This run uses the ASAP7 PDK with modified .lib files. The gates' delay, capacitance and power values were changed, so the results differ from those of the original ASAP7. The other PDK files (.lef, .gds, wire RC) are unchanged.

<file path="config.mk">
export PLATFORM = asap7
export DESIGN_NAME = err_inject_ctrl
export DESIGN_NICKNAME = d
export VERILOG_FILES = /design/src/rtl/err_inject_ctrl.sv
export SDC_FILE = /design/constraint.sdc
export NUM_CORES = 1
export LEC_CHECK = 0
export BUFFER_PORTS_ARGS = -buffer_cell BUFx2_ASAP7_75t_R
export CAP_MARGIN = 20
export CORE_ASPECT_RATIO = 0.7
export CORE_UTILIZATION = 37
export CORNER = WC
export DETAILED_ROUTE_END_ITERATION = 7
export PLACE_DENSITY = 0.67
export SKIP_LAST_GASP = 1
export SYNTH_ARGS = -nofsm -noshare
export SYNTH_HDL_FRONTEND = slang
export SYNTH_SLANG_ARGS = --single-unit
export WC_NLDM_LIB_FILES = /design/modified/asap7sc7p5t_AO_RVT_SS_nldm_211120.lib /design/modified/asap7sc7p5t_INVBUF_RVT_SS_nldm_220122.lib /design/modified/asap7sc7p5t_OA_RVT_SS_nldm_211120.lib /design/modified/asap7sc7p5t_SIMPLE_RVT_SS_nldm_211120.lib /design/modified/asap7sc7p5t_SEQ_RVT_SS_nldm_220123.lib
</file>
<file path="constraint.sdc">
# times in ps, capacitances in fF
create_clock -name clk -period 820 [get_ports clk]
set_input_delay 0 -clock clk [delete_from_list [all_inputs] [get_ports clk]]
set_output_delay 0 -clock clk [all_outputs]
set_load 2 [all_outputs]
</file>
<file path="src/rtl/err_inject_ctrl.sv">
// Error injector: delays, then corrupts a burst of registered data cycles with stuck-at/flip masks.
// Latency: dout is din registered by one cycle; corruption applies on cycles where inj_active is high.
// Backpressure: none; arm is ignored unless idle and enabled, and err_en low aborts any sequence.
module err_inject_ctrl #(
    parameter int WIDTH = 6,
    parameter int CNT_W = 8,
    parameter int EVT_W = 16
) (
    input  logic             clk,
    input  logic             rst,
    input  logic [WIDTH-1:0] din,
    output logic [WIDTH-1:0] dout,
    input  logic             err_en,
    input  logic [1:0]       err_ctrl,
    input  logic [WIDTH-1:0] err_mask,
    input  logic             arm,
    input  logic [CNT_W-1:0] delay,
    input  logic [CNT_W-1:0] burst,
    input  logic             clr_cnt,
    output logic             busy,
    output logic             inj_active,
    output logic             inj_done,
    output logic [EVT_W-1:0] inj_count
);

    typedef enum logic [1:0] {
        ST_IDLE,
        ST_WAIT,
        ST_INJECT,
        ST_DONE
    } state_t;

    state_t           state, state_nxt;
    logic [CNT_W-1:0] cnt, cnt_nxt;
    logic             load_cfg;
    logic [1:0]       ctrl_q;
    logic [WIDTH-1:0] mask_q;
    logic [CNT_W-1:0] burst_q;
    logic [WIDTH-1:0] corrupt;

    // One counter serves both phases: it holds the remaining delay in WAIT and
    // the remaining burst length in INJECT (unused when burst is continuous).
    always_comb begin
        state_nxt = state;
        cnt_nxt   = cnt;
        load_cfg  = 1'b0;
        case (state)
            ST_IDLE: begin
                if (arm && err_en) begin
                    load_cfg = 1'b1;
                    if (delay == '0) begin
                        state_nxt = ST_INJECT;
                        cnt_nxt   = burst;
                    end else begin
                        state_nxt = ST_WAIT;
                        cnt_nxt   = delay;
                    end
                end
            end
            ST_WAIT: begin
                if (!err_en) begin
                    state_nxt = ST_IDLE;
                end else if (cnt == CNT_W'(1)) begin
                    state_nxt = ST_INJECT;
                    cnt_nxt   = burst_q;
                end else begin
                    cnt_nxt = cnt - CNT_W'(1);
                end
            end
            ST_INJECT: begin
                if (!err_en) begin
                    state_nxt = ST_IDLE;
                end else if (burst_q != '0) begin
                    cnt_nxt = cnt - CNT_W'(1);
                    if (cnt == CNT_W'(1)) begin
                        state_nxt = ST_DONE;
                    end
                end
            end
            default: begin
                state_nxt = ST_IDLE;
            end
        endcase
    end

    always_ff @(posedge clk or posedge rst) begin
        if (rst) begin
            state   <= ST_IDLE;
            cnt     <= '0;
            ctrl_q  <= '0;
            mask_q  <= '0;
            burst_q <= '0;
        end else begin
            state <= state_nxt;
            cnt   <= cnt_nxt;
            if (load_cfg) begin
                ctrl_q  <= err_ctrl;
                mask_q  <= err_mask;
                burst_q <= burst;
            end
        end
    end

    always_comb begin
        case (ctrl_q)
            2'b01:   corrupt = din & ~mask_q;
            2'b10:   corrupt = din | mask_q;
            2'b11:   corrupt = din ^ mask_q;
            default: corrupt = din;
        endcase
    end

    always_ff @(posedge clk or posedge rst) begin
        if (rst) begin
            dout      <= '0;
            inj_count <= '0;
        end else begin
            dout <= inj_active ? corrupt : din;
            if (clr_cnt) begin
                inj_count <= '0;
            end else if (inj_active && (inj_count != '1)) begin
                inj_count <= inj_count + EVT_W'(1);
            end
        end
    end

    assign busy       = (state != ST_IDLE);
    assign inj_active = (state == ST_INJECT);
    assign inj_done   = (state == ST_DONE);

endmodule

</file>
<file path="asap7_excerpts/config.mk">
# Excerpt of asap7/config.mk
# The design's config.mk overrides what is set with ?=.
export DONT_USE_CELLS          = *x1p*_ASAP7* *xp*_ASAP7*
export DONT_USE_CELLS          += SDF* ICG*
export PLACE_DENSITY ?= 0.60
export MIN_ROUTING_LAYER       ?= M2
export MIN_CLK_ROUTING_LAYER   ?= M4
export MAX_ROUTING_LAYER       ?= M7
</file>
<file path="asap7_excerpts/tech.lef">
# Excerpt of asap7/lef/asap7_tech_1x_201209.lef
LAYER M1
  TYPE ROUTING ;
  DIRECTION VERTICAL ;
  PITCH 0.036 ;
  WIDTH 0.018 ;
END M1
LAYER M2
  TYPE ROUTING ;
  DIRECTION HORIZONTAL ;
  WIDTH 0.018 ;
  PITCH 0.045 0.036 ;
END M2
LAYER M3
  TYPE ROUTING ;
  DIRECTION VERTICAL ;
  PITCH 0.036 ;
  WIDTH 0.018 ;
END M3
LAYER M4
  TYPE ROUTING ;
  DIRECTION HORIZONTAL ;
  PITCH 0.048 ;
  WIDTH 0.024 ;
END M4
LAYER M5
  TYPE ROUTING ;
  DIRECTION VERTICAL ;
  PITCH 0.048 ;
  WIDTH 0.024 ;
END M5
LAYER M6
  TYPE ROUTING ;
  DIRECTION HORIZONTAL ;
  PITCH 0.064 ;
  WIDTH 0.032 ;
END M6
LAYER M7
  TYPE ROUTING ;
  DIRECTION VERTICAL ;
  PITCH 0.064 ;
  WIDTH 0.032 ;
  TYPE ROUTING ;
  DIRECTION VERTICAL ;
END M7
# Excerpt of asap7/lef/asap7sc7p5t_28_R_1x_220121a.lef
SITE asap7sc7p5t
  CLASS CORE ;
  SIZE 0.054 BY 0.270 ;
END asap7sc7p5t
</file>
<file path="asap7_excerpts/setRC.tcl">
# Excerpt of asap7/setRC.tcl
# Resistance in kohm and capacitance in fF, per um of wire. Final timing uses extracted values instead.
set_layer_rc -layer M2 -resistance 4.62311E-02 -capacitance 1.84542E-01
set_layer_rc -layer M3 -resistance 3.63251E-02 -capacitance 1.53955E-01
set_layer_rc -layer M4 -resistance 2.03083E-02 -capacitance 1.89434E-01
set_layer_rc -layer M5 -resistance 1.93005E-02 -capacitance 1.71593E-01
set_layer_rc -layer M6 -resistance 1.18619E-02 -capacitance 1.76146E-01
set_layer_rc -layer M7 -resistance 1.25311E-02 -capacitance 1.47030E-01
set_wire_rc -signal -resistance 3.23151E-02 -capacitance 1.73323E-01
set_wire_rc -clock -resistance 5.13971E-02 -capacitance 1.44549E-01
</file>
<file path="asap7_excerpts/modified/cells.lib">
/* modified .lib: these are not the original PDK's values */
/* Excerpt of the modified library that the flow read. It holds, for a selection of cell families,
   the type with the most total area after synthesis (run 1). Some cells of the worst setup path
   after synthesis (run 1) are included. Some of that path's arcs have their delay table, with only
   the index points near the path's slews and loads. Further tables are examples, with their first
   few index points only. Units and nominal conditions, the same in each file, are given once. Other
   cells, attributes and tables are omitted. */
/* /design/modified/asap7sc7p5t_AO_RVT_SS_nldm_211120.lib (modified) */
library (asap7sc7p5t_AO_RVT_SS_nldm_211120) {
  delay_model : table_lookup;
  capacitive_load_unit (1,ff);
  leakage_power_unit : "1pW";
  time_unit : "1ps";
  voltage_unit : "1V";
  nom_voltage : 0.63;
  lu_table_template (delay_template_7x7_x1) {
    variable_1 : input_net_transition;
    variable_2 : total_output_net_capacitance;
  }
  cell (AO21x1_ASAP7_75t_R) {
    area : 0.08748;
    leakage_power () {
      value : 2042.33;
    }
    pin (Y) {
      direction : output;
      function : "(A1 * A2) + (B)";
      max_capacitance : 46.08;
      timing () {
        related_pin : "A1";
        timing_sense : positive_unate;
        timing_type : combinational;
        cell_rise (delay_template_7x7_x1) {
          index_1 ("5, 10");
          index_2 ("0.72, 1.44, 2.88");
          values ( \
            "39.0033, 47.303, 62.5942", \
            "40.9993, 49.3038, 64.5928" \
          );
        }
      }
    }
    pin (A1) {
      direction : input;
      capacitance : 0.560812;
      rise_capacitance : 0.560812;
      fall_capacitance : 0.552695;
    }
    pin (A2) {
      direction : input;
      capacitance : 0.575795;
      rise_capacitance : 0.575535;
      fall_capacitance : 0.575795;
    }
    pin (B) {
      direction : input;
      capacitance : 0.576764;
      rise_capacitance : 0.572622;
      fall_capacitance : 0.576764;
    }
  }
}
/* /design/modified/asap7sc7p5t_INVBUF_RVT_SS_nldm_220122.lib (modified) */
library (asap7sc7p5t_INVBUF_RVT_SS_nldm_211120) {
  lu_table_template (delay_template_7x7_x1) {
    variable_1 : input_net_transition;
    variable_2 : total_output_net_capacitance;
  }
  cell (BUFx2_ASAP7_75t_R) {
    area : 0.0729;
    leakage_power () {
      value : 2847.71;
    }
    pin (Y) {
      direction : output;
      function : "A";
      max_capacitance : 92.16;
    }
    pin (A) {
      direction : input;
      capacitance : 0.552085;
      rise_capacitance : 0.552085;
      fall_capacitance : 0.551949;
    }
  }
  cell (BUFx6f_ASAP7_75t_R) {
    area : 0.1458;
    pin (Y) {
      direction : output;
      function : "A";
      max_capacitance : 184.32;
      timing () {
        related_pin : "A";
        timing_sense : positive_unate;
        timing_type : combinational;
        cell_fall (delay_template_7x7_x1) {
          index_1 ("40, 80, 160");
          index_2 ("2.88, 5.76");
          values ( \
            "53.1763, 58.2533", \
            "68.2728, 73.7316", \
            "88.1877, 94.219" \
          );
        }
      }
    }
    pin (A) {
      direction : input;
      capacitance : 1.21997;
      rise_capacitance : 1.21997;
      fall_capacitance : 1.21864;
    }
  }
  cell (INVx1_ASAP7_75t_R) {
    area : 0.04374;
    leakage_power () {
      value : 1598.18;
    }
    pin (Y) {
      direction : output;
      function : "!A";
      max_capacitance : 46.08;
      timing () {
        related_pin : "A";
        timing_sense : negative_unate;
        timing_type : combinational;
        cell_rise (delay_template_7x7_x1) {
          index_1 ("5, 10");
          index_2 ("0.72, 1.44, 2.88");
          values ( \
            "9.43923, 13.8921, 22.6848", \
            "11.1202, 15.6038, 24.4065" \
          );
        }
      }
    }
    pin (A) {
      direction : input;
      capacitance : 0.549828;
      rise_capacitance : 0.549828;
      fall_capacitance : 0.549206;
    }
  }
}
/* /design/modified/asap7sc7p5t_OA_RVT_SS_nldm_211120.lib (modified) */
library (asap7sc7p5t_OA_RVT_SS_nldm_211120) {
  lu_table_template (delay_template_7x7_x1) {
    variable_1 : input_net_transition;
    variable_2 : total_output_net_capacitance;
  }
  power_lut_template (power_template_7x7_x1) {
    variable_1 : input_transition_time;
    variable_2 : total_output_net_capacitance;
  }
  cell (OA21x2_ASAP7_75t_R) {
    area : 0.10206;
    leakage_power () {
      value : 3344.21;
    }
    pin (Y) {
      direction : output;
      function : "(A1 * B) + (A2 * B)";
      max_capacitance : 92.16;
      internal_power () {
        related_pin : "B";
        when : "(!A1 * A2)";
        rise_power (power_template_7x7_x1) {
          index_1 ("5, 10, 20");
          index_2 ("1.44, 2.88, 5.76");
          values ( \
            "0.137654, 0.143701, 0.149335", \
            "0.135728, 0.141562, 0.147293", \
            "0.132475, 0.137758, 0.143481" \
          );
        }
      }
    }
    pin (A1) {
      direction : input;
      capacitance : 0.410404;
      rise_capacitance : 0.406665;
      fall_capacitance : 0.410404;
    }
    pin (A2) {
      direction : input;
      capacitance : 0.434339;
      rise_capacitance : 0.434339;
      fall_capacitance : 0.433716;
    }
    pin (B) {
      direction : input;
      capacitance : 0.425286;
      rise_capacitance : 0.425286;
      fall_capacitance : 0.420438;
    }
  }
  cell (OAI21x1_ASAP7_75t_R) {
    area : 0.11664;
    pin (Y) {
      direction : output;
      function : "(!A1 * !A2) + (!B)";
      max_capacitance : 46.08;
      timing () {
        related_pin : "A1";
        timing_sense : negative_unate;
        timing_type : combinational;
        cell_rise (delay_template_7x7_x1) {
          index_1 ("40, 80");
          index_2 ("2.88, 5.76, 11.52");
          values ( \
            "36.4517, 53.4127, 87.0502", \
            "47.3261, 65.6862, 99.0067" \
          );
        }
      }
    }
    pin (A1) {
      direction : input;
      capacitance : 0.822592;
      rise_capacitance : 0.822592;
      fall_capacitance : 0.814784;
    }
    pin (A2) {
      direction : input;
      capacitance : 0.699494;
      rise_capacitance : 0.699494;
      fall_capacitance : 0.697999;
    }
    pin (B) {
      direction : input;
      capacitance : 0.934048;
      rise_capacitance : 0.933312;
      fall_capacitance : 0.934048;
    }
  }
}
/* /design/modified/asap7sc7p5t_SIMPLE_RVT_SS_nldm_211120.lib (modified) */
library (asap7sc7p5t_SIMPLE_RVT_SS_nldm_211120) {
  lu_table_template (delay_template_7x7_x1) {
    variable_1 : input_net_transition;
    variable_2 : total_output_net_capacitance;
  }
  power_lut_template (power_template_7x7_x1) {
    variable_1 : input_transition_time;
    variable_2 : total_output_net_capacitance;
  }
  cell (AND2x2_ASAP7_75t_R) {
    area : 0.08748;
    leakage_power () {
      value : 3568.37;
    }
    pin (Y) {
      direction : output;
      function : "(A * B)";
      max_capacitance : 92.16;
    }
    pin (A) {
      direction : input;
      capacitance : 0.371422;
      rise_capacitance : 0.371422;
      fall_capacitance : 0.362838;
    }
    pin (B) {
      direction : input;
      capacitance : 0.407022;
      rise_capacitance : 0.406607;
      fall_capacitance : 0.407022;
    }
  }
  cell (AND3x2_ASAP7_75t_R) {
    area : 0.10206;
    pin (Y) {
      direction : output;
      function : "(A * B * C)";
      max_capacitance : 92.16;
      timing () {
        related_pin : "C";
        timing_sense : positive_unate;
        timing_type : combinational;
        cell_rise (delay_template_7x7_x1) {
          index_1 ("10, 20, 40");
          index_2 ("1.44, 2.88");
          values ( \
            "63.1911, 72.9973", \
            "66.2572, 76.0929", \
            "72.0042, 81.6186" \
          );
        }
      }
    }
    pin (A) {
      direction : input;
      capacitance : 0.454896;
      rise_capacitance : 0.454754;
      fall_capacitance : 0.454896;
    }
    pin (B) {
      direction : input;
      capacitance : 0.42287;
      rise_capacitance : 0.42287;
      fall_capacitance : 0.414969;
    }
    pin (C) {
      direction : input;
      capacitance : 0.450044;
      rise_capacitance : 0.450044;
      fall_capacitance : 0.441257;
    }
  }
  cell (NAND2x1_ASAP7_75t_R) {
    area : 0.08748;
    leakage_power () {
      value : 1805.22;
    }
    pin (Y) {
      direction : output;
      function : "(!A) + (!B)";
      max_capacitance : 46.08;
      timing () {
        related_pin : "A";
        timing_sense : negative_unate;
        timing_type : combinational;
        cell_rise (delay_template_7x7_x1) {
          index_1 ("5, 10");
          index_2 ("0.72, 1.44, 2.88");
          values ( \
            "15.7, 20.6783, 30.4251", \
            "17.4246, 22.4456, 32.2328" \
          );
        }
      }
      internal_power () {
        related_pin : "B";
        rise_power (power_template_7x7_x1) {
          index_1 ("5, 10");
          index_2 ("0.72, 1.44");
          values ( \
            "0.140899, 0.145306", \
            "0.135112, 0.14063" \
          );
        }
      }
    }
    pin (A) {
      direction : input;
      capacitance : 0.73067;
      rise_capacitance : 0.73067;
      fall_capacitance : 0.705012;
    }
    pin (B) {
      direction : input;
      capacitance : 0.730311;
      rise_capacitance : 0.730238;
      fall_capacitance : 0.730311;
    }
  }
  cell (NOR2x1_ASAP7_75t_R) {
    area : 0.08748;
    leakage_power () {
      value : 2448.08;
    }
    pin (Y) {
      direction : output;
      function : "(!A * !B)";
      max_capacitance : 46.08;
      timing () {
        related_pin : "A";
        timing_sense : negative_unate;
        timing_type : combinational;
        cell_rise (delay_template_7x7_x1) {
          index_1 ("5, 10");
          index_2 ("0.72, 1.44");
          values ( \
            "22.8693, 30.4955", \
            "25.546, 33.2287" \
          );
        }
      }
    }
    pin (A) {
      direction : input;
      capacitance : 1.01542;
      rise_capacitance : 0.986139;
      fall_capacitance : 1.01542;
    }
    pin (B) {
      direction : input;
      capacitance : 1.03211;
      rise_capacitance : 1.03211;
      fall_capacitance : 1.03025;
    }
  }
  cell (OR3x1_ASAP7_75t_R) {
    area : 0.08748;
    leakage_power () {
      value : 2595.76;
    }
    pin (Y) {
      direction : output;
      function : "(A) + (B) + (C)";
      max_capacitance : 46.08;
    }
    pin (A) {
      direction : input;
      capacitance : 0.433851;
      rise_capacitance : 0.433851;
      fall_capacitance : 0.433267;
    }
    pin (B) {
      direction : input;
      capacitance : 0.403613;
      rise_capacitance : 0.398404;
      fall_capacitance : 0.403613;
    }
    pin (C) {
      direction : input;
      capacitance : 0.404025;
      rise_capacitance : 0.396967;
      fall_capacitance : 0.404025;
    }
  }
  cell (OR3x2_ASAP7_75t_R) {
    area : 0.10206;
    pin (Y) {
      direction : output;
      function : "(A) + (B) + (C)";
      max_capacitance : 92.16;
      timing () {
        related_pin : "A";
        timing_sense : positive_unate;
        timing_type : combinational;
        cell_fall (delay_template_7x7_x1) {
          index_1 ("10, 20, 40");
          index_2 ("1.44, 2.88, 5.76");
          values ( \
            "68.0557, 76.471, 89.7537", \
            "70.8359, 79.2598, 92.5486", \
            "77.6106, 86.0198, 99.2973" \
          );
        }
      }
    }
    pin (A) {
      direction : input;
      capacitance : 0.434295;
      rise_capacitance : 0.434295;
      fall_capacitance : 0.433535;
    }
    pin (B) {
      direction : input;
      capacitance : 0.40192;
      rise_capacitance : 0.396281;
      fall_capacitance : 0.40192;
    }
    pin (C) {
      direction : input;
      capacitance : 0.425254;
      rise_capacitance : 0.418559;
      fall_capacitance : 0.425254;
    }
  }
  cell (OR5x1_ASAP7_75t_R) {
    area : 0.11664;
    pin (Y) {
      direction : output;
      function : "(A) + (B) + (C) + (D) + (E)";
      max_capacitance : 46.08;
      timing () {
        related_pin : "A";
        timing_sense : positive_unate;
        timing_type : combinational;
        cell_fall (delay_template_7x7_x1) {
          index_1 ("80, 160");
          index_2 ("0.72, 1.44");
          values ( \
            "97.9157, 107.2", \
            "116.392, 125.774" \
          );
        }
      }
      timing () {
        related_pin : "E";
        timing_sense : positive_unate;
        timing_type : combinational;
        cell_rise (delay_template_7x7_x1) {
          index_1 ("80, 160, 320");
          index_2 ("0.72, 1.44");
          values ( \
            "67.9851, 75.0895", \
            "89.5775, 97.0227", \
            "119.416, 127.702" \
          );
        }
      }
    }
    pin (A) {
      direction : input;
      capacitance : 0.381616;
      rise_capacitance : 0.381616;
      fall_capacitance : 0.379971;
    }
    pin (B) {
      direction : input;
      capacitance : 0.343444;
      rise_capacitance : 0.338517;
      fall_capacitance : 0.343444;
    }
    pin (C) {
      direction : input;
      capacitance : 0.342223;
      rise_capacitance : 0.33581;
      fall_capacitance : 0.342223;
    }
    pin (D) {
      direction : input;
      capacitance : 0.343234;
      rise_capacitance : 0.33568;
      fall_capacitance : 0.343234;
    }
    pin (E) {
      direction : input;
      capacitance : 0.372619;
      rise_capacitance : 0.364284;
      fall_capacitance : 0.372619;
    }
  }
  cell (TIEHIx1_ASAP7_75t_R) {
    area : 0.04374;
    leakage_power () {
      value : 2.30218;
    }
    pin (H) {
      direction : output;
      function : "1";
    }
  }
  cell (XNOR2x2_ASAP7_75t_R) {
    area : 0.16038;
    leakage_power () {
      value : 6494.32;
    }
    pin (Y) {
      direction : output;
      function : "(A * B) + (!A * !B)";
      max_capacitance : 92.16;
      timing () {
        related_pin : "A";
        timing_sense : positive_unate;
        timing_type : combinational;
        when : "B";
        cell_rise (delay_template_7x7_x1) {
          index_1 ("5, 10");
          index_2 ("1.44, 2.88, 5.76");
          values ( \
            "29.0033, 34.3559, 43.6042", \
            "30.207, 35.5614, 44.8106" \
          );
        }
      }
    }
    pin (A) {
      direction : input;
      capacitance : 0.784906;
      rise_capacitance : 0.784198;
      fall_capacitance : 0.784906;
    }
    pin (B) {
      direction : input;
      capacitance : 0.747148;
      rise_capacitance : 0.747148;
      fall_capacitance : 0.673074;
    }
  }
}
/* /design/modified/asap7sc7p5t_SEQ_RVT_SS_nldm_220123.lib (modified) */
library (asap7sc7p5t_SEQ_RVT_SS_nldm_220123) {
  lu_table_template (delay_template_7x7) {
    variable_1 : input_net_transition;
    variable_2 : total_output_net_capacitance;
  }
  power_lut_template (passive_power_template_7x1) {
    variable_1 : input_transition_time;
  }
  cell (DFFASRHQNx1_ASAP7_75t_R) {
    area : 0.37908;
    leakage_power () {
      value : 6447.07;
    }
    pin (QN) {
      direction : output;
      function : "IQN";
      max_capacitance : 46.08;
      timing () {
        related_pin : "CLK";
        timing_sense : non_unate;
        timing_type : rising_edge;
        cell_fall (delay_template_7x7) {
          index_1 ("5, 10");
          index_2 ("0.72, 1.44, 2.88, 5.76");
          values ( \
            "118.911, 132.754, 153.763, 184.177", \
            "121.623, 135.496, 156.51, 186.903" \
          );
        }
      }
    }
    pin (CLK) {
      direction : input;
      capacitance : 0.407943;
      rise_capacitance : 0.407943;
      fall_capacitance : 0.407392;
      internal_power () {
        when : "(!D * !RESETN * !SETN * !QN)";
        rise_power (passive_power_template_7x1) {
          index_1 ("5, 10");
          values ( \
            "0.282316, 0.280226" \
          );
        }
      }
    }
    pin (D) {
      direction : input;
      capacitance : 0.496142;
      rise_capacitance : 0.496142;
      fall_capacitance : 0.490391;
    }
    pin (RESETN) {
      direction : input;
      capacitance : 0.661783;
      rise_capacitance : 0.661783;
      fall_capacitance : 0.659002;
    }
    pin (SETN) {
      direction : input;
      capacitance : 0.964825;
      rise_capacitance : 0.964825;
      fall_capacitance : 0.964346;
    }
    ff (IQN,IQNN) {
      clear : "!SETN";
      clocked_on : "CLK";
      next_state : "!D";
      preset : "!RESETN";
    }
  }
}
</file>
The following results are with the modified .lib, not the original.
# Yosys cells after proc, flatten, opt, wreduce, memory -nomap -nowiden
# Index checks and enable logic that the tools add are counted.
dict set report classes {
  n_reduce_logical 10
  mux 21
  add_sub_neg 2
  bitwise_logic 4
  eq_ne 15
}
# operator n
set ops {}
lappend ops {{2-to-1 mux 8 bit} 6}
lappend ops {{2-to-1 mux 16 bit} 2}
lappend ops {{one-hot mux 8 bit (3 select lines)} 1}
lappend ops {{one-hot mux 6 bit (3 select lines)} 1}
lappend ops {{adder 16 x 1 -> 16 bit (second input constant)} 1}
lappend ops {{inequality test 16 bit (second input constant)} 1}
lappend ops {{2-to-1 mux 2 bit} 7}
lappend ops {{== test 2 bit (second input constant)} 4}
lappend ops {{== test 8 x 1 -> 1 bit (second input constant)} 1}
lappend ops {{zero test 8 bit} 1}
lappend ops {{nonzero test 8 bit} 1}
lappend ops {{subtractor 8 x 1 -> 8 bit (second input constant)} 1}
lappend ops {{AND 6 bit} 1}
lappend ops {{2-to-1 mux 6 bit} 1}
lappend ops {{inequality test 2 bit (second input constant)} 3}
lappend ops {{inequality test 3 x 2 -> 1 bit (second input constant)} 2}
lappend ops {{inverter 6 bit} 1}
lappend ops {{OR 6 bit} 1}
lappend ops {{one-hot mux 2 bit (3 select lines)} 1}
lappend ops {{bitwise XOR 6 bit} 1}
lappend ops {{AND reduction 5 bit} 1}
lappend ops {{== test 2 x 1 -> 1 bit (second input constant)} 2}
lappend ops {{AND reduction 4 bit} 1}
lappend ops {{nonzero test 2 bit} 2}
lappend ops {{6 further kinds} 8}
dict set report totals {
  elab_cells 59
  input_bits 35
  out_inout_bits 25
  reg_bits 48
}

# Depth between registers and ports, before layout
# Gate-level depths: netlist (run 1).
dict set report depth {
  word_depth 5
  ltp_mapped 8
  mapped_depth_nobuf 6
}

# Worst setup path before layout (run 1)
# Ideal clock, no wire load.
dict set report synth_path {
  kind {flip-flop to flip-flop}
  startpoint {register inj_count[0]}
  endpoint {register inj_count[11]}
  n_path_buf 1
  arrival_time_ps 573.3
  stages_incl_launch_ff 7
  path_slack_ps 191.3
  setup_time_ps 55.4
  path_cell_list {DFFASRHQNx1 -> OR5x1 -> BUFx6f -> OR3x2 -> OAI21x1 -> OR5x1 -> AND3x2}
}
dict set report synth_between {
  elab_chain_len 3
  word_cells_on_any_way 6
  classes_between {1 x add/sub; 1 x eq/ne; 2 x mux; 2 x reduce/logical}
}
# element line
set synth_lines {}
lappend synth_lines {{from (decl)} 23} ;# output logic [EVT_W-1:0] inj_count
lappend synth_lines {{from (signal assigned)} 122} ;# inj_count <= inj_count + EVT_W'(1);
lappend synth_lines {{adder 16 x 1 -> 16 bit or inequality test 16 bit (tied branches)} {122, 121}}
lappend synth_lines {{2-to-1 mux 16 bit or logical AND 1 bit (tied branches)} 121} ;# end else if (inj_active && (inj_count != '1)) begin
lappend synth_lines {{2-to-1 mux 16 bit or nonzero test 2 bit (tied branches)} n/a}
# Several ways; a longest one is shown, not always the timed one. The select of a mux whose other input is x is not followed.
# A chain may end at the register's enable or synchronous reset.

# Worst setup path in the final report (run 1)
dict set report layout_path {
  startpoint {register state[1]}
  endpoint {register inj_count[0]}
}
dict set report layout_between {
  elab_chain_len 3
}
# element line
set layout_lines {}
lappend layout_lines {{from (decl)} 33} ;# state_t state, state_nxt;
lappend layout_lines {{from (signal assigned)} 94} ;# state <= state_nxt;
lappend layout_lines {{== test 2 bit} 128} ;# assign inj_active = (state == ST_INJECT);
lappend layout_lines {{logical AND 1 bit} 121}
lappend layout_lines {{nonzero test 2 bit (no line)} n/a}
# No other way between the ends.

# The excerpt's cells in the synthesized netlist (run 1)
# lib_cell n area_um2
set synth_cell_usage {}
lappend synth_cell_usage {DFFASRHQNx1 48 18.196}
lappend synth_cell_usage {OA21x2 33 3.368}
lappend synth_cell_usage {NAND2x1 29 2.537}
lappend synth_cell_usage {BUFx2 25 1.822}
lappend synth_cell_usage {INVx1 39 1.706}
lappend synth_cell_usage {AO21x1 18 1.575}
lappend synth_cell_usage {AND2x2 15 1.312}
lappend synth_cell_usage {NOR2x1 11 0.962}
lappend synth_cell_usage {OAI21x1 8 0.933}
lappend synth_cell_usage {OR3x1 8 0.700}
lappend synth_cell_usage {XNOR2x2 4 0.642}
lappend synth_cell_usage {BUFx6f 3 0.437}
lappend synth_cell_usage {OR5x1 3 0.350}
lappend synth_cell_usage {AND3x2 1 0.102}
lappend synth_cell_usage {OR3x2 1 0.102}
lappend synth_cell_usage {TIEHIx1 1 0.044}
lappend synth_cell_usage {{other types (20)} 62 7.552}
lappend synth_cell_usage {{all cells} 309 42.340}

# Worst setup path after synthesis (run 1), arc by arc
# Ideal clock, no wire load.
dict set report synth_path_start {
  kind {flip-flop to flip-flop}
  launch_clock_arrival_ps 0.0
}
# lib_cell pins edge_in_out in_slew_ps load_cap_fF cell_delay_ps out_arrival_ps
set synth_path_arcs {}
lappend synth_path_arcs {DFFASRHQNx1 CLK->QN rise->fall 0.0 2.48 145.2 145.2}
lappend synth_path_arcs {OR5x1 A->Y fall->fall 82.8 1.22 105.0 250.2}
lappend synth_path_arcs {BUFx6f A->Y fall->fall 42.7 4.80 57.6 307.8}
lappend synth_path_arcs {OR3x2 A->Y fall->fall 24.2 3.07 81.5 389.4}
lappend synth_path_arcs {OAI21x1 A1->Y fall->rise 41.6 6.04 55.6 444.9}
lappend synth_path_arcs {OR5x1 E->Y rise->rise 90.1 0.45 68.0 512.9}
lappend synth_path_arcs {AND3x2 C->Y rise->rise 21.8 0.50 60.3 573.3}
dict set report synth_capture {
  arrival_time_ps 573.3
  required_time_ps 764.6
  path_slack_ps 191.3
}

The following results are with the modified .lib, not the original.
==> impl_summary.txt, run 1 <==
----------------------------------------------------
[Drt]
  Routed length per instance ... 1.64 um
  # DRC ... 0
  Detailed-route via count ... 3434
  Starting DRT DRC Count ... 64
  Aggregate routed wire length ... 906 um
  Number of vias per cell ... 6.23
  Count of antenna-violating nets left after detailed routing ... 0
  First-pass DRT Iterations ... 4

[Timing]
  Setup repair after global routing missed its margin ... no
  Minimum clock period after layout ... 696 ps
  Worst-case headroom to the max-slew limit ... 25.1%
  Worst clock skew on the final layout ... 10.2 ps
  Finish-stage setup viols ... 0
  Hold Slack ... 2.77 ps
  Final cycle utilization of the critical path ... 84.9%
  Upper clock frequency limit ... 1440 MHz
  Max Slew Vio Count ... 0
  Final TNS setup ... 0 ps
  Slew @ Worst Pin ... 240 ps
  Total count of hold-check failures in the final report ... 0

[Pwr]
  Combinational group share of total power ... 46.2%
  Portion of total power attributed to sequential cells ... 42.4%
  Worst IR Drop VDD ... 1.31 mV
  Leakage component of the power ... 899 nW
  Net switching power of the design ... 0.0813 mW
  Fraction of power consumed by the clock network ... 11.4%
  Pint ... 0.178 mW
  Net switching share of the total power ... 31.3%
  Power density cells ... 4640 nW/um2

[Clock tree]
  Clock transition at the registers of the reported paths ... 61 ps
  Clock latency on the worst-skew pair ... 132 ps
  H-Tree Depth ... 2
  Clock Sink Count ... 48
  Post-CTS Hold Buffers ... 92
  TritonCTS clock tree ... done
  Clock Root Buffer ... BUFx4_ASAP7_75t_R
  Bufs on Longest Clock Path ... 2
  CTS buffer count ... 5
  Post-CTS repair timing setup buffer count ... 0

[Run]
  Maximum capacitance violations ... 0

[Global route]
  M2 Usage GRT ... 16.9%
  GR Overflow Total ... 0
  Busiest layer in global routing ... M2
  Largest net degree at the start of global routing ... 34
  Number of global-route vias before repair ... 3228
  Wire length of the first global-routing pass ... 1470 um
  Global Route M4 Usage ... 2.52%
  Overall routing resource usage ... 7.05%
  Grt M3 use ... 13.0%

[Floorplanning]
  Die Span Y ... 11.0 um
  Row count ... 32
  Die boundary width ... 14.8 um
  Initial cell density of the core ... 38.5%
  Core outline area ... 110 um2
  I/O pin total ... 60
  Die Footprint ... 162 um2

[Yosys]
  Post-Syn Instances ... 309
  Share of async-settable or async-resettable flops after synthesis ... 100%
  Mean instance size in the synthesized netlist ... 0.137 um2
  Warnings from Yosys ... 1
  Primary flip-flop cell chosen by synthesis mapping ... DFFASRHQNx1_ASAP7_75t_R
  Netlist cell types ... 36
  Portion of the post-synthesis area used by sequential elements ... 43.0%
  Post-synthesis cell area ... 42.3 um2
  #FFs+latches synth ... 48

[Min path]
  Worst Hold Path Cells ... 4
  Kind of path behind the tightest hold check ... input pin to flop
  End of the worst hold path ... state[1]
  Startpoint of the worst hold path ... err_en

[Critical path]
  Worst endpoint required time ... 901 ps
  Startpoint kind of the worst setup timing path ... flop
  Crit-path max FO ... 10
  RR Endpoint ... inj_count[0]
  Arr. time, crit path ... 777 ps
  RR Startpoint ... state[1]
  Launch point of the worst path ... state[1]
  Depth of the worst register-to-register path ... 7
  Slack of the worst reg-to-reg path ... 124 ps
  Endpoint type of the worst setup path ... flop
  Type of the worst setup path ... flop to flop

[Final layout]
  Fraction of final layout cells sized beyond drive strength 1 ... 48.9%
  Commonest cells after routing, fill and taps aside ... BUFx2_ASAP7_75t_R (151), DFFASRHQNx1_ASAP7_75t_R (48), TIEHIx1_ASAP7_75t_R (48)
  Commonest non-fill, non-tap cell in the layout ... BUFx2_ASAP7_75t_R
  Area Growth Syn to Fin ... 32.2%
  Net count of the finished layout ... 521
  Antenna diode count ... 0

[Placed design]
  Port Buffers ... 59
  Weighted congestion reported at the end of routability-driven placement ... 0.562
  DPL Wire Length ... 656 um

[Outcome]
  Outcome ... completed

----------------------------------------------------
power by group through the flow:
| stage | Clock (mW) | Sequential, mW | Combinational [mW] |
|---|---|---|---|
| floorplan | 0 | 0.107 | 0.0996 |
| global route | 0.0320 | 0.111 | 0.125 |
| CTS | 0.0302 | 0.110 | 0.119 |
| detailed placement | 0 | 0.112 | 0.0995 |
| finish | 0.0297 | 0.110 | 0.120 |
| global placement | 0 | 0.112 | 0.0985 |
cells in the mapped netlist (5+ instances only):
cell                     instances  share of area, %
OA21x2_ASAP7_75t_R              33               8.0
DFFASRHQNx1_ASAP7_75t_R         48                43
AO21x1_ASAP7_75t_R              18               3.7
NAND2x1_ASAP7_75t_R             29               6.0
INVx1_ASAP7_75t_R               39               4.0
BUFx2_ASAP7_75t_R               25               4.3
AND2x2_ASAP7_75t_R              15               3.1
OAI21x1_ASAP7_75t_R              8               2.2
AOI21x1_ASAP7_75t_R              5               1.4
OA211x2_ASAP7_75t_R              9               2.5
NOR2x1_ASAP7_75t_R              11               2.3
AND3x1_ASAP7_75t_R               9               1.9
OR3x1_ASAP7_75t_R                8               1.7
through the flow:
step / setup WS, ps / util [%] / area (um2) / instances / power [mW]
2_1_floorplan: 191 / - / 44.4 / 356 / 0.206
3_3_place_gp: 162 / 43.9 / 48.3 / 451 / 0.210
3_5_place_dp: 153 / 43.9 / 48.3 / 451 / 0.211
4_1_cts: 128 / 50.8 / 56.0 / 551 / 0.259
5_1_grt: 101 / 50.8 / 56.0 / 551 / 0.269
6_report: 124 / 50.8 / 56.0 / 551 / 0.260
metal layers:
layer	wire (um)	up-vias	share of wire [%]
M4	85	38	9.4
M6	0	0	0
M1	-	1342	-
M7	0	-	0
M5	35	0	3.9
M2	368	1869	41
M3	417	185	46
how the worst max path moves through the flow:
stage / endpoint / slack [ps] / cells after the start
floorplan: inj_count[11] / 191 / 6
global placement: inj_count[11] / 162 / 5
detailed placement: inj_count[11] / 153 / 5
CTS: inj_count[0] / 128 / 7
global route: inj_count[0] / 101 / 7
finish: inj_count[0] / 124 / 7
state kept, by name, summed over array words and instances (netlist names):
signal	flops
cnt	8
state	2
burst_q	8
mask_q	6
inj_count	16
ctrl_q	2
dout	6
worst max-delay path, cell delays in order, from the launching register on:
cell	delay, ps
DFFASRHQNx1_ASAP7_75t_R	225
INVx1_ASAP7_75t_R	71
NAND2x1_ASAP7_75t_R	76
INVx1_ASAP7_75t_R	62
OA211x2_ASAP7_75t_R	77
OR2x2_ASAP7_75t_R	50
BUFx2_ASAP7_75t_R	47
AOI21x1_ASAP7_75t_R	34
logic make-up after synthesis:
family / count (synthesis) / share of synthesized area [%]
XOR/XNOR: 7 / 2.69
other: 1 / 0.103
buffers and inverters: 69 / 9.78
AO/OA/AOI/OAI: 90 / 23.9
flip-flops: 48 / 43.0
AND/OR/NAND/NOR: 94 / 20.6
area by class of cell:
type                    instances  area [um2]
repair buffers                153        11.3
clock buffers                   6       0.685
clock inverters                 2       0.175
fillers                       616        54.1
flip-flops and latches         48        18.2
inverters                      39        1.72
well taps                      64        1.87
multi-input cells             191        20.0
tie cells                      48        2.10
No activity file was read; power rests on OpenSTA's default activity.
==> run 2: changes to the inputs <==
Settings changed: ABC_AREA set to 1, PLACE_DENSITY 0.67 to 0.68.
Clock period 820 ps to 589 ps, I/O delays scaled along.
The following results are with the modified .lib, not the original.
==> run 2 against run 1 <==
Synthesized area up 29%; critical path type unchanged; register-to-register slack worse by 100 ps; sequential power up 46%; critical endpoint is now mask_q[3].
==> impl_summary.txt, run 2 <==
----------------------------------------------------
[Outcome]
  Outcome ... completed (unchanged)

[Timing]
  Worst clock skew on the final layout ... 10.2 ps (about the same)
  Hold Slack ... 3.41 ps (was 2.77 ps)
  Slew @ Worst Pin ... 177 ps (was 240 ps)
  Max Slew Vio Count ... 0 (unchanged)
  Worst-case headroom to the max-slew limit ... 44.6% (was 25.1%)
  Minimum clock period after layout ... 567 ps (was 696 ps)
  Final TNS setup ... 0 ps (unchanged)
  Upper clock frequency limit ... 1760 MHz (was 1440 MHz)
  Total count of hold-check failures in the final report ... 0 (unchanged)
  Final cycle utilization of the critical path ... 96.3% (was 84.9%)
  Setup repair after global routing missed its margin ... no (unchanged)
  Finish-stage setup viols ... 0 (unchanged)

[Min path]
  Worst Hold Path Cells ... 8 (was 4)
  Kind of path behind the tightest hold check ... input pin to flop (unchanged)
  End of the worst hold path ... state[1] (unchanged)
  Startpoint of the worst hold path ... arm (was err_en)

[Floorplanning]
  Die boundary width ... 16.5 um (was 14.8 um)
  Die Span Y ... 12.2 um (was 11.0 um)
  I/O pin total ... 60 (unchanged)
  Initial cell density of the core ... 37.8% (was 38.5%)
  Core outline area ... 145 um2 (was 110 um2)
  Row count ... 37 (was 32)
  Die Footprint ... 201 um2 (was 162 um2)

[Yosys]
  Post-Syn Instances ... 458 (was 309)
  Portion of the post-synthesis area used by sequential elements ... 33.3% (was 43.0%)
  Primary flip-flop cell chosen by synthesis mapping ... DFFASRHQNx1_ASAP7_75t_R (unchanged)
  Most area-hungry cell type in the Yosys netlist ... DFFASRHQNx1_ASAP7_75t_R (unchanged)
  Mean instance size in the synthesized netlist ... 0.119 um2 (was 0.137 um2)
  Top-area cell type share of the netlist area ... 33.3% (was 43.0%)
  Most instantiated library cell after synthesis ... INVx1_ASAP7_75t_R (was DFFASRHQNx1_ASAP7_75t_R)
  #FFs+latches synth ... 48 (unchanged)
  Post-synthesis cell area ... 54.6 um2 (was 42.3 um2)
  Netlist cell types ... 25 (was 36)
  Biggest area contributors in the synthesized netlist ... DFFASRHQNx1_ASAP7_75t_R (33%), NAND2x1_ASAP7_75t_R (16%), OAI21x1_ASAP7_75t_R (11%) (was DFFASRHQNx1_ASAP7_75t_R (43%), OA21x2_ASAP7_75t_R (8.0%), NAND2x1_ASAP7_75t_R (6.0%))
  Warnings from Yosys ... 1 (unchanged)
  Share of async-settable or async-resettable flops after synthesis ... 100% (unchanged)
  List of most frequent post-synthesis cells ... INVx1_ASAP7_75t_R (103), NAND2x1_ASAP7_75t_R (102), OAI21x1_ASAP7_75t_R (53) (was DFFASRHQNx1_ASAP7_75t_R (48), INVx1_ASAP7_75t_R (39), OA21x2_ASAP7_75t_R (33))

[Run]
  Maximum capacitance violations ... 0 (unchanged)

[Critical path]
  Cells traversed along the worst timing path ... BUFx3 -> NAND2x2 -> OR2x2 -> BUFx4f -> OA21x2 -> BUFx2 (was INVx1 -> NAND2x1 -> INVx1 -> OA211x2 -> OR2x2 -> BUFx2 -> AOI21x1)
  Crit-path max FO ... 32 (was 10)
  Depth of the worst register-to-register path ... 6 (was 7)
  Startpoint kind of the worst setup timing path ... flop (unchanged)
  Endpoint type of the worst setup path ... flop (unchanged)
  Largest stage delay on the critical path ... 166 ps (was 225 ps)
  Arr. time, crit path ... 665 ps (was 777 ps)
  Slack of the worst reg-to-reg path ... 22 ps (was 124 ps)
  Top cell family by delay on the critical path ... buffers and inverters (was flip-flops)
  Critical-path cell with the highest stage delay ... DFFASRHQNx1_ASAP7_75t_R (unchanged)
  Worst path bufs/invs ... 3 (unchanged)
  RR Endpoint ... mask_q[3] (was inj_count[0])
  RR Startpoint ... state[1] (unchanged)
  Type of the worst setup path ... flop to flop (unchanged)
  Worst endpoint required time ... 687 ps (was 901 ps)

[Final layout]
  Filler Cells Inserted ... 743 (was 616)
  Top flop regs ... inj_count x16, burst_q x8, cnt x8 (unchanged)
  Fraction of final layout cells sized beyond drive strength 1 ... 37.8% (was 48.9%)
  Reg with most FFs ... inj_count (unchanged)
  Commonest non-fill, non-tap cell in the layout ... BUFx2_ASAP7_75t_R (unchanged)
  Antenna diode count ... 0 (unchanged)
  Commonest cells after routing, fill and taps aside ... BUFx2_ASAP7_75t_R (166), INVx1_ASAP7_75t_R (102), NAND2x1_ASAP7_75t_R (100) (was BUFx2_ASAP7_75t_R (151), DFFASRHQNx1_ASAP7_75t_R (48), TIEHIx1_ASAP7_75t_R (48))
  Max reg flops ... 16 (unchanged)
  Area Growth Syn to Fin ... 28.4% (was 32.2%)
  Net count of the finished layout ... 690 (was 521)

[Drt]
  Routed length per instance ... 1.57 um (was 1.64 um)
  Aggregate routed wire length ... 1150 um (was 906 um)
  Amount of wire on M4 after detailed routing ... 92 um (was 85 um)
  Number of vias per cell ... 5.88 (was 6.23)
  Starting DRT DRC Count ... 59 (was 64)
  Detailed-route via count ... 4290 (was 3434)
  Count of antenna-violating nets left after detailed routing ... 0 (unchanged)
  Length of routed wiring on M2 ... 464 um (was 368 um)
  # DRC ... 0 (unchanged)
  Sum of M3 wire segment lengths after detailed routing ... 542 um (was 417 um)
  First-pass DRT Iterations ... 4 (unchanged)

[Global route]
  Overall routing resource usage ... 7.29% (was 7.05%)
  Wire length of the first global-routing pass ... 1900 um (was 1470 um)
  Largest net degree at the start of global routing ... 38 (was 34)
  GR Overflow Total ... 0 (unchanged)
  Number of global-route vias before repair ... 4075 (was 3228)

[Clock tree]
  Clock transition at the registers of the reported paths ... 63 ps (was 61 ps)
  TritonCTS clock tree ... done (unchanged)
  Clock Root Buffer ... BUFx4_ASAP7_75t_R (unchanged)
  Clock Sink Count ... 48 (unchanged)
  Bufs on Longest Clock Path ... 2 (unchanged)
  Clock latency on the worst-skew pair ... 132 ps (about the same)
  CTS buffer count ... 5 (unchanged)
  H-Tree Depth ... 2 (unchanged)

[Pwr]
  Power density cells ... 6200 nW/um2 (was 4640 nW/um2)
  Worst IR Drop VDD ... 2.08 mV (was 1.31 mV)
  Leakage component of the power ... 1180 nW (was 899 nW)

[Placed design]
  DPL Wire Length ... 837 um (was 656 um)
  Port Buffers ... 59 (unchanged)
  Weighted congestion reported at the end of routability-driven placement ... 0.543 (was 0.562)

----------------------------------------------------
[run 2: kinds of logic after synthesis]
logic type / after synthesis / share of synthesized area, %
AND/OR/NAND/NOR: 161 / 30.7
buffers and inverters: 151 / 15.2
AO/OA/AOI/OAI: 88 / 18.0
flip-flops: 48 / 33.3
XOR/XNOR: 9 / 2.64
other: 1 / 0.0801
[run 2: how the worst max path moves through the flow]
stage                        start         to  slack [ps]  cells past startpoint
after global routing      state[1]   state[0]           4                     12
after detailed placement  state[0]     cnt[1]          38                      9
final                     state[1]  mask_q[3]          22                      6
after CTS                 state[0]   state[0]          13                     11
after floorplan           state[0]     cnt[1]          46                      9
after global placement    state[0]     cnt[1]          48                      9
[run 2: repair_timing]
action	4_1_cts	5_1_grt
setup buffers	0	4
endpoints found under the hold margin	84	1
hold buffers	98	1
endpoints found under the setup margin	0	6
[run 2: final cells by class]
class / instances / area (um2) / share of cell area (%)
Sequential cell: 48 / 18.2 / 26.0
Tie cell: 48 / 2.10 / 3.00
Clock buffer: 7 / 0.889 / 1.27
Multi-Input combinational cell: 258 / 28.2 / 40.2
Tap cell: 74 / 2.16 / 3.08
Inverter: 124 / 5.92 / 8.44
Timing Repair Buffer: 170 / 12.6 / 17.9
Clock inverter: 1 / 0.117 / 0.166
[run 2: tightest hold or removal path, cell delays in order]
cell and delay [ps]:
BUFx2_ASAP7_75t_R 28, BUFx2_ASAP7_75t_R 38, BUFx2_ASAP7_75t_R 39, NAND2x1_ASAP7_75t_R 15, NAND2x1_ASAP7_75t_R 24, OAI21x1_ASAP7_75t_R 17
OAI21x1_ASAP7_75t_R 17, OAI21x1_ASAP7_75t_R 10
[run 2: power breakdown]
| group | internal (mW) | leakage, nW | switching, mW |
|---|---|---|---|
| sequential | 0.134 | 179 | 0.0267 |
| clock | 0.0226 | 28.6 | 0.0248 |
| combinational | 0.109 | 977 | 0.116 |
| total | 0.266 | 1180 | 0.168 |
[run 2: through the flow]
step | util (%) | cells | area, um2 | total power, mW | worst slack (ps)
finish | 48.5 | 730 | 70.1 | 0.435 | 21.8
detailed placement | 42.4 | 619 | 61.3 | 0.357 | 38.4
CTS | 48.1 | 725 | 69.6 | 0.430 | 13.4
global route | 48.5 | 730 | 70.1 | 0.453 | 3.69
global placement | 42.4 | 619 | 61.3 | 0.354 | 48.4
floorplan | - | 505 | 56.7 | 0.346 | 45.5
[run 2: metal layers]
layer	vias to the layer above	global-route usage, %	share of wire, %
M1	1711	-	-
M6	0	0	0
M3	211	14.0	47
M2	2310	17.6	40
M5	0	2.15	4.2
M4	58	1.93	8.0
M7	-	0	0
==> run 3: changes to the inputs <==
Settings changed: PLACE_DENSITY 0.68 to not set, PLACE_DENSITY_LB_ADDON set to 0.08.
The following results are with the modified .lib, not the original.
==> run 3 against run 2 <==
Via count down 1.2%; sequential cell count is the same; die area unchanged; core utilization is 0.85 points higher; clock skew rose by 1.2 ps; combinational power is essentially flat; global-route usage is 0.25 points higher; first-iteration DRC count increased by 31%; critical path type unchanged; highest routed layer unchanged.
==> impl_summary.txt, run 3 (synthesis gave the netlist of run 2 again) <==
----------------------------------------------------
[Outcome]
  Outcome ... completed (unchanged)

[Min path]
  Startpoint of the worst hold path ... delay[6] (was arm)
  End of the worst hold path ... cnt[6] (was state[1])
  Kind of path behind the tightest hold check ... input pin to flop (unchanged)
  Worst Hold Path Cells ... 8 (unchanged)

[Pwr]
  Power density cells ... 6130 nW/um2 (was 6200 nW/um2)
  Net switching power of the design ... 0.166 mW (was 0.168 mW)
  Leakage component of the power ... 1220 nW (was 1180 nW)
  Combinational group share of total power ... 50.9% (was 52.0%)
  Worst IR Drop VDD ... 1.76 mV (was 2.08 mV)
  Net switching share of the total power ... 38.0% (was 38.6%)
  Portion of total power attributed to sequential cells ... 36.5% (was 37.1%)
  Power consumption ... 0.438 mW (was 0.435 mW)
  Pint ... 0.270 mW (was 0.266 mW)
  Fraction of power consumed by the clock network ... 12.6% (was 10.9%)

[Floorplanning]
  Die Footprint ... 201 um2 (unchanged)
  Initial cell density of the core ... 37.8% (unchanged)
  Core outline area ... 145 um2 (unchanged)
  Die Span Y ... 12.2 um (unchanged)
  Row count ... 37 (unchanged)
  I/O pin total ... 60 (unchanged)
  Die boundary width ... 16.5 um (unchanged)

[Placed design]
  Port Buffers ... 59 (unchanged)
  Weighted congestion reported at the end of routability-driven placement ... 0.551 (was 0.543)
  DPL Wire Length ... 887 um (was 837 um)
  Number of placed cells counting well taps ... 625 (was 619)

[Timing]
  Setup repair after global routing missed its margin ... no (unchanged)
  Slew @ Worst Pin ... 231 ps (was 177 ps)
  Total count of hold-check failures in the final report ... 0 (unchanged)
  Worst clock skew on the final layout ... 11.4 ps (was 10.2 ps)
  Max Slew Vio Count ... 0 (unchanged)
  Finish-stage setup viols ... 0 (unchanged)
  Upper clock frequency limit ... 1770 MHz (was 1760 MHz)
  Final TNS setup ... 0 ps (unchanged)
  Minimum clock period after layout ... 566 ps (was 567 ps)
  Final cycle utilization of the critical path ... 96.1% (was 96.3%)
  Worst-case headroom to the max-slew limit ... 27.8% (was 44.6%)

[Clock tree]
  CTS buffer count ... 5 (unchanged)
  Post-CTS repair timing setup buffer count ... 0 (unchanged)
  TritonCTS clock tree ... done (unchanged)
  Clock Sink Count ... 48 (unchanged)
  Clock latency on the worst-skew pair ... 138 ps (was 132 ps)
  Clock Root Buffer ... BUFx4_ASAP7_75t_R (unchanged)
  Bufs on Longest Clock Path ... 2 (unchanged)
  H-Tree Depth ... 2 (unchanged)
  Clock transition at the registers of the reported paths ... 60 ps (was 63 ps)

[Final layout]
  Max reg flops ... 16 (unchanged)
  Net count of the finished layout ... 705 (was 690)
  Area Growth Syn to Fin ... 30.6% (was 28.4%)
  Final cell count without fillers ... 745 (was 730)
  Commonest non-fill, non-tap cell in the layout ... BUFx2_ASAP7_75t_R (unchanged)
  Fraction of final layout cells sized beyond drive strength 1 ... 38.9% (was 37.8%)
  Reg with most FFs ... inj_count (unchanged)
  Commonest cells after routing, fill and taps aside ... BUFx2_ASAP7_75t_R (180), NAND2x1_ASAP7_75t_R (102), INVx1_ASAP7_75t_R (102) (was BUFx2_ASAP7_75t_R (166), INVx1_ASAP7_75t_R (102), NAND2x1_ASAP7_75t_R (100))
  Top flop regs ... inj_count x16, burst_q x8, cnt x8 (unchanged)
  Filler Cells Inserted ... 797 (was 743)
  Antenna diode count ... 0 (unchanged)

[Critical path]
  Crit-path max FO ... 32 (unchanged)
  Worst path bufs/invs ... 2 (was 3)
  Cells traversed along the worst timing path ... NAND2x2 -> OR2x2 -> BUFx4 -> OA21x2 -> BUFx2 (was BUFx3 -> NAND2x2 -> OR2x2 -> BUFx4f -> OA21x2 -> BUFx2)
  RR Endpoint ... mask_q[3] (unchanged)
  Top cell family by delay on the critical path ... flip-flops (was buffers and inverters)
  RR Startpoint ... state[0] (was state[1])
  Slack of the worst reg-to-reg path ... 23 ps (was 22 ps)
  Critical-path cell with the highest stage delay ... DFFASRHQNx1_ASAP7_75t_R (unchanged)
  Startpoint kind of the worst setup timing path ... flop (unchanged)
  Largest stage delay on the critical path ... 201 ps (was 166 ps)
  Worst endpoint required time ... 689 ps (was 687 ps)
  Depth of the worst register-to-register path ... 5 (was 6)
  Type of the worst setup path ... flop to flop (unchanged)
  Arr. time, crit path ... 666 ps (was 665 ps)
  Endpoint type of the worst setup path ... flop (unchanged)

[Global route]
  M2 Usage GRT ... 19.8% (was 17.6%)
  Global Route M4 Usage ... 2.23% (was 1.93%)
  Grt M3 use ... 13.3% (was 14.0%)
  Number of global-route vias before repair ... 4008 (was 4075)
  GR Overflow Total ... 0 (unchanged)
  Wire length of the first global-routing pass ... 1910 um (was 1900 um)
  Largest net degree at the start of global routing ... 33 (was 38)
  Busiest layer in global routing ... M2 (unchanged)
  Overall routing resource usage ... 7.54% (was 7.29%)

[Drt]
  Sum of M3 wire segment lengths after detailed routing ... 515 um (was 542 um)
  Routed length per instance ... 1.60 um (was 1.57 um)
  Number of vias per cell ... 5.69 (was 5.88)
  Count of antenna-violating nets left after detailed routing ... 0 (unchanged)
  Aggregate routed wire length ... 1200 um (was 1150 um)
  Starting DRT DRC Count ... 77 (was 59)
  Amount of wire on M4 after detailed routing ... 74 um (was 92 um)
  Length of routed wiring on M2 ... 566 um (was 464 um)
  First-pass DRT Iterations ... 4 (unchanged)
  Detailed-route via count ... 4239 (was 4290)
  # DRC ... 0 (unchanged)

[Run]
  Maximum capacitance violations ... 0 (unchanged)

----------------------------------------------------
[run 3: what timing repair did]
action,4_1_cts,5_1_grt
hold buffers,105,7
endpoints found under the setup margin,0,5
hold endpoints to repair,72,7
[run 3: worst max path at each step]
stage                             start      endpoint  slack [ps]  depth (start not counted)
after global placement         state[0]        cnt[1]          43                          8
after CTS                      state[0]     ctrl_q[0]          14                          5
final                          state[0]     mask_q[3]          23                          5
after detailed placement       state[0]        cnt[1]          39                          8
after global routing      inj_count[10]  inj_count[0]           2                         10
after floorplan                state[0]        cnt[1]          46                          9
[run 3: layout make-up]
cell class,instances,area [um2],area share (%)
flip-flops and latches,48,18.2,25.5
repair buffers,185,13.7,19.2
clock buffers,7,1.12,1.57
well taps,74,2.16,3.03
tie cells,48,2.10,2.94
multi-input cells,258,28.0,39.3
inverters,124,5.92,8.30
clock inverters,1,0.0729,0.102
[run 3: through the flow]
stage,cell area [um2],setup slack (ps),hold slack (ps),util (%)
floorplan,56.7,45.5,19.7,-
global placement,61.8,42.9,40.8,42.8
detailed placement,61.8,39.0,41.1,42.8
CTS,70.8,14.2,0.188,49.0
global route,71.3,1.69,0.557,49.3
finish,71.3,22.8,9.48,49.3
[run 3: power by group through the flow]
stage / clock network [mW] / registers (mW) / logic (mW)
after CTS: 0.0568 / 0.160 / 0.223
after global routing: 0.0595 / 0.162 / 0.238
final: 0.0552 / 0.160 / 0.223
after floorplan: 0 / 0.160 / 0.186
after detailed placement: 0 / 0.163 / 0.197
after global placement: 0 / 0.163 / 0.196
[run 3: tightest hold or removal path, cell delays in order]
cell	delay, ps
BUFx2_ASAP7_75t_R	35
BUFx2_ASAP7_75t_R	42
BUFx2_ASAP7_75t_R	42
INVx1_ASAP7_75t_R	15
OA21x2_ASAP7_75t_R	27
OAI21x1_ASAP7_75t_R	13
OAI21x1_ASAP7_75t_R	14
INVx1_ASAP7_75t_R	9
[run 3: per-layer routing]
metal	part of all wire (%)	vias to the layer above
M2	47	2300
M3	43	152
M4	6.2	46
M7	0	-
M6	0	0
M5	3.3	0
M1	-	1741
